## src/rtl/buff_reader.sv

```systemverilog
// Streams len words from a combinational-read sample buffer out of a ready/valid port.
// Define BUFF_READER_CKSUM_EN to append a modulo-2**(2*NBITS) sum of the data words as a trailer word.
module buff_reader #(
  parameter int NBADD = 12,
  parameter int NBITS = 16
) (
  input  logic                      clk,
  input  logic                      rst,
  input  logic                      start,
  input  logic [NBADD-1:0]          len,
  output logic [NBADD-1:0]          rd_addr,
  input  logic signed [2*NBITS-1:0] rd_data,
  output logic signed [2*NBITS-1:0] dout,
  output logic                      dout_valid,
  input  logic                      dout_ready,
  output logic                      dout_last,
  output logic                      busy,
  output logic                      done
);

  localparam logic [2:0] S_IDLE  = 3'd0;
  localparam logic [2:0] S_FETCH = 3'd1;
  localparam logic [2:0] S_SEND  = 3'd2;
  localparam logic [2:0] S_DONE  = 3'd3;
`ifdef BUFF_READER_CKSUM_EN
  localparam logic [2:0] S_CKSUM = 3'd4;
  logic [2*NBITS-1:0] sum;
`endif

  logic [2:0]       state;
  logic [NBADD-1:0] len_q;
  logic [NBADD-1:0] cnt;
  logic             final_word;

  // len_q of zero makes len_q-1 all ones, so a zero length naturally reads the whole buffer
  assign final_word = (cnt == len_q - NBADD'(1));
  assign busy       = (state != S_IDLE);
  assign done       = (state == S_DONE);

  always_ff @(posedge clk or posedge rst) begin
    if (rst) begin
      state      <= S_IDLE;
      len_q      <= '0;
      cnt        <= '0;
      rd_addr    <= '0;
      dout       <= '0;
      dout_valid <= 1'b0;
      dout_last  <= 1'b0;
`ifdef BUFF_READER_CKSUM_EN
      sum        <= '0;
`endif
    end else begin
      case (state)
        S_IDLE: begin
          if (start) begin
            len_q   <= len;
            cnt     <= '0;
            rd_addr <= '0;
`ifdef BUFF_READER_CKSUM_EN
            sum     <= '0;
`endif
            state   <= S_FETCH;
          end
        end
        S_FETCH: begin
          dout       <= rd_data;
          dout_valid <= 1'b1;
`ifdef BUFF_READER_CKSUM_EN
          dout_last  <= 1'b0;
`else
          dout_last  <= final_word;
`endif
          state      <= S_SEND;
        end
        S_SEND: begin
          // dout_valid is always set here, so ready alone marks a transfer
          if (dout_ready) begin
            dout_valid <= 1'b0;
            dout_last  <= 1'b0;
            rd_addr    <= rd_addr + 1'b1;
`ifdef BUFF_READER_CKSUM_EN
            sum        <= sum + dout;
`endif
            if (final_word) begin
`ifdef BUFF_READER_CKSUM_EN
              state <= S_CKSUM;
`else
              state <= S_DONE;
`endif
            end else begin
              cnt   <= cnt + 1'b1;
              state <= S_FETCH;
            end
          end
        end
`ifdef BUFF_READER_CKSUM_EN
        S_CKSUM: begin
          if (!dout_valid) begin
            dout       <= sum;
            dout_valid <= 1'b1;
            dout_last  <= 1'b1;
          end else if (dout_ready) begin
            dout_valid <= 1'b0;
            dout_last  <= 1'b0;
            state      <= S_DONE;
          end
        end
`endif
        S_DONE:  state <= S_IDLE;
        default: state <= S_IDLE;
      endcase
    end
  end

endmodule

```

## config.mk

```make
export PLATFORM = asap7
export DESIGN_NAME = buff_reader
export DESIGN_NICKNAME = d
export VERILOG_FILES = /design/src/rtl/buff_reader.sv
export SDC_FILE = /design/constraint.sdc
export NUM_CORES = 1
export LEC_CHECK = 0
export BUFFER_PORTS_ARGS = -buffer_cell BUFx2_ASAP7_75t_R
export CAP_MARGIN = 20
export CORE_UTILIZATION = 55
export CORNER = BC
export CTS_CLUSTER_SIZE = 12
export DETAILED_ROUTE_END_ITERATION = 7
export PLACE_DENSITY = 0.9
export SLEW_MARGIN = 20
export SYNTH_ARGS = -nofsm -noshare
export SYNTH_HDL_FRONTEND = slang
export SYNTH_SLANG_ARGS = --single-unit
export TNS_END_PERCENT = 100
```

## constraint.sdc

```tcl
# times in ps, capacitances in fF
create_clock -name clk -period 660 [get_ports clk]
set_input_delay 66 -clock clk [delete_from_list [all_inputs] [get_ports clk]]
set_output_delay 66 -clock clk [all_outputs]
set_load 2 [all_outputs]
```

==> out/results.ini, run 1 <==
[sta]
finalCriticalPeriod_ps = 439.0
skew_ps = 4.794
setup_total_negative_slack_ps = 0
rsz0062_at_grt = no
period_share = 0.6651
tightest_slew_ps = 232.6
fmax_ghz = 2.278
drv_slew = 0
setup_viol = 0
final-hold-violation-count = 0
finalWorstSetupSlack_ps = 221.0
relSlewSlack = 0.2731

[floorplan]
dieArea_sq_um = 144.2
rows = 36
initial_core_util = 0.5706
core_area_sq_um = 96.58
io_pins = 96
die_h_um = 12.01
die_x_um = 12.01

[logic_synthesis]
synth_cell_types = 33
syn_avg_cell_area_sq_um = 0.1431
syn_area_sq_um = 55.11
synth_warnings = 1
ys.flop_type = DFFASRHQNx1
synth_seq_cells = 72
syn-instance-count = 385
ys_seq_area_frac = 0.4952
synthArstFlopShare = 1.000

[setup_path]
crit_slowest_cell = DFFASRHQNx1
path_delay_family = simple AND/OR/NAND/NOR gates
crit_path_end_kind = flip-flop
cp_max_fo = 38
r2r-end = rd_addr[8]
arrival_ps = 473
r2r_slack_ps = 221
cpMostUsedCell = OR3x1
cp-start-kind = flip-flop
slowest_delay_ps = 134
r2r-start = state[1]
ff2ff_path_depth = 7
required_ps = 694
critPathKind = flip-flop to flip-flop
path_buf_inv = 0
crit_chain = NAND3x2 > OA31x2 > OR5x1 > OR3x1 > OR3x1 > NAND2x1 > AND3x2

[drt]
ant_nets = 0
vias_per_cell = 6.443
firstDrtPassIters = 4
routed_wl_um = 1064
drtIter0Drc = 149
wl_m4_um = 122
vias = 3988
drc_errors = 0
wl_per_cell_um = 1.719
wl_m3_um = 514
wl_m2_um = 390

[grt]
grt_overflow_total = 0
grt_use_total = 0.09023
grt_max_degree = 73
grt_pass1_vias = 3704
grt_pass1_wl_um = 1755

[cts]
cts_tree = built
htreeDepth = 3
numCtsBuffers = 9
clock-root-buffer = BUFx2
cts_resized = 0
postCtsSetupRepairBufs = 0
clock_latency_ps = 48
path_clk_slew_ps = 30
clockBufferDepth = 2
cts.sinks = 72
holdBufCountCts = 0

[worst_hold_path]
min_path_type = input port to flip-flop
hold_depth = 2
hp-start = rd_data[25]
holdPathEnd = dout[25]

[place]
dpl_cell_area_sq_um = 65.62
dp_cells = 603
gp_congestion = 0.5026
place_ws_ps = 242.5
dp.final_hpwl_um = 798.5
port_buffers = 95

[cells_and_area]
synthToLayoutAreaGrowth_pct = 21.67
layout.nets = 590
n_antenna_cell = 0
final_cell_area_sq_um = 67.05
fin_cells = 619
final_util = 0.6943
layout-drive-gt1-share = 0.3510

[job]
maxCapViolCount = 0

[pwr]
vdd_drop_max_uv = 4010
pwr_density_cell_nw_per_um2 = 11400
p_leak_nw = 31.28

[status]
status = completed

==> state kept, by name (all words and copies together), names as in the netlist <==
register    flops
state           2
len_q          12
rd_addr        12
dout_valid      1
dout_last       1
cnt            12
dout           32
==> worst register-to-register path, stage delays in order, from the launching register on <==
cell and delay, ps:
DFFASRHQNx1 134, NAND3x2 75, OA31x2 69, OR5x1 44, OR3x1 40, OR3x1 32
NAND2x1 10, AND3x2 21
==> per-layer routing <==
metal / GRT usage / share of wire / vias to the layer above
M2: 0.2114 / 0.37 / 2129
M3: 0.1782 / 0.48 / 308
M5: 0.02160 / 0.034 / 0
M7: 0 / 0 / -
M4: 0.03285 / 0.11 / 42
M1: - / - / 1509
M6: 0 / 0 / 0
==> placed cells by master (no fill, tap or decap), types with 2 or more instances in the layout <==
cell type / synthesis / final
AND4x1: 8 / 8
OR5x1: 4 / 4
XOR2x2: 5 / 5
OA211x2: 3 / 3
OAI21x1: 7 / 7
INVx1: 69 / 68
AND2x2: 6 / 6
NOR2x1: 4 / 4
TIEHIx1: 1 / 72
OA21x2: 44 / 44
AO21x1: 54 / 54
AND5x1: 3 / 3
XNOR2x2: 13 / 13
NOR3x1: 2 / 2
AOI21x1: 3 / 3
INVx5: 0 / 3
AOI211x1: 2 / 2
NAND2x1: 22 / 22
OR2x2: 5 / 5
OR3x1: 11 / 11
AND3x1: 18 / 18
BUFx2: 16 / 105
DFFASRHQNx1: 72 / 72
==> metrics by stage <==
| step | hold slack [ps] | power [mW] |
|---|---|---|
| global placement | 39.66 | 0.6607 |
| global route | 26.02 | 0.7905 |
| CTS | 28.86 | 0.7644 |
| floorplan | 38.19 | 0.5985 |
| detailed placement | 40.80 | 0.6682 |
| finish | 29.23 | 0.7641 |
==> cells in the mapped netlist (2+ instances only) <==
cell	number	share of area
AND2x2	6	0.0095
AND3x1	18	0.029
AND4x1	8	0.015
AND5x1	3	0.0063
AO21x1	54	0.086
AOI211x1	2	0.0063
AOI21x1	3	0.0063
BUFx2	16	0.021
BUFx3	2	0.0032
BUFx6f	2	0.0053
DFFASRHQNx1	72	0.50
INVx1	69	0.055
NAND2x1	22	0.035
NOR2x1	4	0.0063
NOR3x1	2	0.0058
OA211x2	3	0.0063
OA21x2	44	0.081
OAI21x1	7	0.015
OR2x2	5	0.0079
OR3x1	11	0.017
OR5x1	4	0.0085
XNOR2x2	13	0.038
XOR2x2	5	0.015
==> cells by family (layout without fill, tap and decap cells) <==
family	count (synthesis)	after routing	synth area share
DFF	72	72	0.4952
xor gates and xnor gates	19	19	0.05556
other	1	72	0.0007937
AOI/OAI and AO/OA	118	118	0.2148
and+or+nand+nor	86	86	0.1492
buffers and inverters	89	180	0.08439
==> where the power goes <==
group / total, mW / internal (mW) / switching, mW
logic: 0.378 / 0.198 / 0.180
registers: 0.287 / 0.233 / 0.0541
clock network: 0.0992 / 0.0362 / 0.0630
total: 0.764 / 0.467 / 0.297
==> how the worst max path moves through the flow <==
stage	depth (start not counted)	slack [ps]	from	to
6_report	7	221	state[1]	rd_addr[8]
2_1_floorplan	8	387	len_q[1]	cnt[1]
3_3_place_gp	7	245	state[1]	rd_addr[8]
5_1_grt	7	213	state[1]	rd_addr[8]
4_1_cts	7	236	state[1]	rd_addr[8]
3_5_place_dp	7	243	state[1]	rd_addr[8]
==> layout make-up <==
type	instances	area, sq um
Clock buffer	11	0.9623
Timing Repair Buffer	95	6.926
Tap cell	72	2.100
Fill cell	477	29.52
Sequential cell	72	27.29
Tie cell	72	3.149
Multi-Input combinational cell	223	23.12
Inverter	69	3.033
Clock inverter	5	0.4666
Power figures use the tool's default switching activity.
==> run 2: changes to the inputs <==
- ABC_AREA: default -> 1
- CORE_UTILIZATION: 55 -> 51
- PLACE_DENSITY: 0.9 -> 0.87
- clock period: 660 -> 400 ps (I/O delays scaled with it)
==> out/results.ini, run 2 <==
[cells_and_area]
final_common_cell = BUFx2
final_cell_area_sq_um = 75.86  ; +13%
final_cell_mix = 97 x BUFx2, 79 x INVx1, 72 x DFFASRHQNx1, 72 x TIEHIx1, 70 x NOR2x1
synthToLayoutAreaGrowth_pct = 22.92
layout.nets = 661  ; +12%
fin_cells = 698  ; +13%
regMostFlops = dout
n_antenna_cell = 0  ; unchanged
layout-drive-gt1-share = 0.2880  ; -0.06298
largest_reg_flops = 32  ; unchanged
final_util = 0.6408  ; -0.05353

[sta]
setup_viol = 0  ; unchanged
period_share = 0.7639  ; +0.09872
drv_slew = 0  ; unchanged
hold_slack_ps = 2.769  ; -26.46 ps
fmax_ghz = 3.273  ; +44%
tightest_slew_ps = 113.1  ; -119.5 ps
finalWorstSetupSlack_ps = 94.46  ; -126.6 ps
final-hold-violation-count = 0  ; unchanged
relSlewSlack = 0.6465  ; +0.3734
finalCriticalPeriod_ps = 305.5  ; -133.4 ps
setup_total_negative_slack_ps = 0  ; unchanged
rsz0062_at_grt = no
skew_ps = 3.183  ; -1.611 ps

[setup_path]
r2r-end = cnt[10]
r2r-start = len_q[3]
cp_max_fo = 7  ; -82%
critPathKind = flip-flop to flip-flop
required_ps = 433  ; -261 ps
arrival_ps = 338  ; -135 ps
r2r_slack_ps = 94  ; -127 ps
cp-start-kind = flip-flop
crit_path_end_kind = flip-flop
ff2ff_path_depth = 12  ; +5

[cts]
cts_tree = built
clock-root-buffer = BUFx4
numCtsBuffers = 9  ; unchanged
cts.sinks = 72  ; unchanged
clock_latency_ps = 47  ; about the same
cts_resized = 0  ; unchanged
clockBufferDepth = 2  ; unchanged
htreeDepth = 3  ; unchanged
path_clk_slew_ps = 20  ; -10 ps

[grt]
grt_overflow_total = 0  ; unchanged
grt_pass1_wl_um = 1761  ; +0.34%
grt_pass1_vias = 3990  ; +7.7%
grt_use_total = 0.07841  ; -0.01182
grt_max_degree = 73  ; unchanged

[pwr]
pwr_density_cell_nw_per_um2 = 18120  ; +59%
finalPower_mw = 1.375  ; +80%
power.switching_mw = 0.6011  ; +100%
p_sw_frac = 0.4373  ; +0.04905
p_comb_frac = 0.512  ; +0.017
pwr-share-seq = 0.338  ; -0.038
p_clk_frac = 0.151  ; +0.021
internal_power_mw = 0.7735  ; +65%
vdd_drop_max_uv = 12310  ; +210%
p_leak_nw = 35.94  ; +15%

[place]
place_ws_ps = 99.31  ; -143.2 ps
dpl_cell_area_sq_um = 72.74  ; +11%
dp.final_hpwl_um = 828.3  ; +3.7%
gp_congestion = 0.5568  ; +11%
port_buffers = 95  ; unchanged
dp_cells = 678  ; +12%

[job]
maxCapViolCount = 0  ; unchanged

[status]
status = completed

[worst_hold_path]
hp-start = rd_data[6]
hold_depth = 2  ; unchanged
holdPathEnd = dout[6]
min_path_type = input port to flip-flop

[logic_synthesis]
synth_warnings = 1  ; unchanged
syn_area_sq_um = 61.72  ; +12%
yosys-top-cells-count = 80 x INVx1, 72 x DFFASRHQNx1, 71 x NOR2x1
synth_top_area_share = 0.4422  ; -0.05300
ys_seq_area_frac = 0.4422  ; -0.05300
syn-instance-count = 447  ; +16%
synthArstFlopShare = 1.000  ; unchanged
syn_avg_cell_area_sq_um = 0.1381  ; -3.5%
ys.flop_type = DFFASRHQNx1
yosys.cell_count.top_type = INVx1
synth_cell_types = 30  ; -9.1%
synth_seq_cells = 72  ; unchanged
synthTopCellsByArea = DFFASRHQNx1 44%, NOR2x1 10%, AO21x1 7.7%
synth_top_area_cell = DFFASRHQNx1

[floorplan]
core_area_sq_um = 118.4  ; +23%
io_pins = 96  ; unchanged
die_h_um = 13  ; +8.2%
initial_core_util = 0.5213  ; -0.04935
rows = 40  ; +11%
dieArea_sq_um = 169.0  ; +17%
die_x_um = 13  ; +8.2%

[drt]
vias = 4075  ; +2.2%
vias_per_cell = 5.838  ; -9.4%
drc_errors = 0  ; unchanged
drtIter0Drc = 74  ; -50%
wl_per_cell_um = 1.534  ; -11%
ant_nets = 0  ; unchanged
routed_wl_um = 1071  ; +0.66%
firstDrtPassIters = 3  ; -1

## run 2: cell count changes after synthesis, moves of 6 or more
cell	delta
NAND2x2	+23
OAI21x1	+14
NAND3x1	+7
AND4x1	-6
INVx1	+11
OR3x1	-11
NOR2x1	+67
XNOR2x2	-6
OA21x2	-41
NOR2x2	+6
NAND2x1	+7
## run 2: worst max-delay path, cell delays in order, from the launching register on
cell,delay [ps]
DFFASRHQNx1,59
NAND2x1,32
NOR2x2,19
NAND2x2,13
NOR2x1,14
NOR2x1,11
OAI21x1,10
NAND3x1,19
NOR2x2,13
AOI21x1,39
BUFx3,37
NAND2x1,11
NAND2x1,10
## run 2: worst max-delay path by stage
stage             start       to  depth (start not counted)
2_1_floorplan  len_q[3]   cnt[5]                         11
3_3_place_gp   len_q[3]   cnt[9]                         12
3_5_place_dp   len_q[3]   cnt[9]                         12
4_1_cts        len_q[3]  cnt[10]                         12
5_1_grt        len_q[3]  cnt[10]                         12
6_report       len_q[3]  cnt[10]                         12
## run 2: power by group through the flow
stage	Clock, mW	Combinational (mW)	Sequential, mW
4_1_cts	0.209	0.703	0.466
6_report	0.207	0.703	0.464
5_1_grt	0.217	0.737	0.471
3_5_place_dp	0	0.700	0.473
2_1_floorplan	0	0.623	0.444
3_3_place_gp	0	0.689	0.469
## run 2: what timing repair did
action,4_1_cts,5_1_grt
endpoints found under the setup margin,0,0
hold buffers,1,1
setup buffers,0,0
hold endpoints to repair,1,9
## run 2: final cells by class
type	count	area (sq um)
fillers	542	42.53
multi-input cells	274	29.09
flip-flops and latches	72	27.29
repair buffers	102	8.034
inverters	82	3.630
tie cells	72	3.149
well taps	80	2.333
clock buffers	11	1.385
clock inverters	5	0.9477
## run 2: routing by layer
metal	vias to the layer above	routed length, um	global-route usage	part of all wire
M1	1629	-	-	-
M2	2200	415	0.1827	0.39
M3	211	512	0.1556	0.48
M4	35	116	0.02848	0.11
M5	0	26	0.01903	0.024
M6	0	0	0	0
M7	-	0	0	0
## run 2: kinds of logic (layout without fill, tap and decap cells)
| kind of cell | count (synthesis) | count (layout) | synth area share |
|---|---|---|---|
| compound gates | 88 | 88 | 0.1420 |
| other cells | 1 | 72 | 0.0007087 |
| buf+inv | 100 | 200 | 0.08670 |
| flops | 72 | 72 | 0.4422 |
| simple gates | 170 | 170 | 0.2866 |
| xor+xnor | 16 | 16 | 0.04181 |
==> run 3: changes to the inputs <==
- CORE_UTILIZATION: 51 -> 55
- PLACE_DENSITY: 0.87 -> 0.89
- clock period: 400 -> 300 ps (I/O delays scaled with it)
==> out/results.ini, run 3 (synthesis gave the netlist of run 2 again) <==
[cells_and_area]
synthToLayoutAreaGrowth_pct = 26.55
layout-drive-gt1-share = 0.3373  ; +0.04932
final_util = 0.7229  ; +0.08218
n_antenna_cell = 0  ; unchanged
largest_reg_flops = 32  ; unchanged
final_common_cell = BUFx2
final_cell_mix = 150 x BUFx2, 79 x INVx1, 72 x DFFASRHQNx1, 72 x TIEHIx1, 70 x NOR2x1
regMostFlops = dout
layout.nets = 707  ; +7.0%

[place]
gp_congestion = 0.5478  ; -1.6%
port_buffers = 95  ; unchanged
dp.final_hpwl_um = 848.1  ; +2.4%

[cts]
cts_tree = built
clockBufferDepth = 2  ; unchanged
postCtsSetupRepairBufs = 0  ; unchanged
cts_resized = 0  ; unchanged
clock_latency_ps = 47  ; about the same
cts.sinks = 72  ; unchanged
clock-root-buffer = BUFx2
htreeDepth = 3  ; unchanged
holdBufCountCts = 46  ; +45
path_clk_slew_ps = 30  ; +10 ps
numCtsBuffers = 9  ; unchanged

[grt]
grt_pass1_wl_um = 1981  ; +12%
grt_use_total = 0.09266  ; +0.01425
grt_overflow_total = 0  ; unchanged
grt_pass1_vias = 4278  ; +7.2%
grt_max_degree = 73  ; unchanged

[setup_path]
cp-start-kind = flip-flop
r2r-end = cnt[1]
r2r_slack_ps = 29  ; -65 ps
cp_max_fo = 12  ; +5
ff2ff_path_depth = 12  ; unchanged
crit_path_end_kind = flip-flop
critPathKind = flip-flop to flip-flop
r2r-start = len_q[3]
arrival_ps = 306  ; -32 ps
required_ps = 335  ; -98 ps

[worst_hold_path]
holdPathEnd = dout[0]
hold_depth = 3  ; +1
hp-start = rd_data[0]
min_path_type = input port to flip-flop

[drt]
drtIter0Drc = 45  ; -39%
routed_wl_um = 1171  ; +9.3%
wl_m3_um = 581  ; +13%
wl_m4_um = 111  ; -4.3%
drc_errors = 0  ; unchanged
vias_per_cell = 5.935  ; +1.7%
wl_per_cell_um = 1.582  ; +3.1%
ant_nets = 0  ; unchanged
firstDrtPassIters = 5  ; +2
vias = 4392  ; +7.8%
wl_m2_um = 439  ; +5.8%

[pwr]
vdd_drop_max_uv = 11940  ; -3.0%
finalPower_mw = 1.815  ; +32%
pwr_density_cell_nw_per_um2 = 23230  ; +28%
p_leak_nw = 37.14  ; +3.3%

[floorplan]
core_area_sq_um = 108.0  ; -8.7%
die_x_um = 12.59  ; -3.1%
initial_core_util = 0.5713  ; +0.04995
die_h_um = 12.59  ; -3.1%
dieArea_sq_um = 158.6  ; -6.2%
rows = 38  ; -5.0%
io_pins = 96  ; unchanged

[sta]
drv_slew = 0  ; unchanged
period_share = 0.9035  ; +0.1396
relSlewSlack = 0.4133  ; -0.2332
rsz0062_at_grt = no
final-hold-violation-count = 0  ; unchanged
fmax_ghz = 3.689  ; +13%
finalCriticalPeriod_ps = 271.0  ; -34.50 ps
setup_viol = 0  ; unchanged
setup_total_negative_slack_ps = 0  ; unchanged
skew_ps = 4.780  ; +1.598 ps
tightest_slew_ps = 187.8  ; +74.64 ps

[status]
status = completed

[job]
maxCapViolCount = 0  ; unchanged

run 3: cell count changes in the layout (fill, tap and decap cells not counted), sizes merged:
cell,before,now
BUF,113,159
CKINVDC,2,1
INV,85,86
run 3: power by group:
group          internal (mW)  total [mW]  switching, mW
logic                  0.429       0.965          0.536
clock network         0.0899       0.230          0.140
registers              0.487       0.620          0.133
total                   1.01        1.81          0.809
run 3: per-stage QoR:
| stage | hold slack, ps | instances | setup slack, ps | cell area (sq um) |
|---|---|---|---|---|
| 6_report | 3.464 | 740 | 28.96 | 78.11 |
| 5_1_grt | 0.5727 | 740 | 18.77 | 78.11 |
| 4_1_cts | 2.575 | 740 | 32.01 | 78.11 |
| 3_5_place_dp | 39.17 | 678 | 38.04 | 73.03 |
| 3_3_place_gp | 39.09 | 678 | 45.96 | 73.03 |
| 2_1_floorplan | 25.30 | 518 | 48.04 | 64.82 |
run 3: per-layer routing:
layer / share of wire / vias up / track usage
M7: 0 / - / 0
M6: 0 / 0 / 0
M5: 0.032 / 0 / 0.02621
M4: 0.095 / 45 / 0.02613
M3: 0.50 / 259 / 0.1870
M2: 0.37 / 2366 / 0.2151
M1: - / 1722 / -
run 3: cell type report:
type,count,area (sq um)
clock buffers,11,1.064
clock inverters,5,0.6561
fillers,473,29.93
inverters,82,3.630
multi-input cells,274,29.09
flip-flops and latches,72,27.29
well taps,76,2.216
tie cells,72,3.149
repair buffers,148,11.01
run 3: worst max-delay path by stage:
stage	from	to	slack, ps	cells after the start
final	len_q[3]	cnt[1]	29	12
after floorplan	len_q[3]	cnt[5]	48	11
after global routing	len_q[3]	cnt[1]	19	12
after global placement	len_q[3]	cnt[9]	46	12
after CTS	len_q[3]	cnt[10]	32	12
after detailed placement	len_q[3]	cnt[10]	38	12
run 3: critical path, stage by stage (launching register included):
cell and delay (ps):
DFFASRHQNx1 62, NAND2x1 33, NOR2x2 19, NAND2x2 13, NOR2x1 14, AOI21x1 15
NOR2x2 14, NAND3x2 14, NOR2x2 10, AOI21x1 11, BUFx6f 22, NAND2x2 12
NAND2x2 10
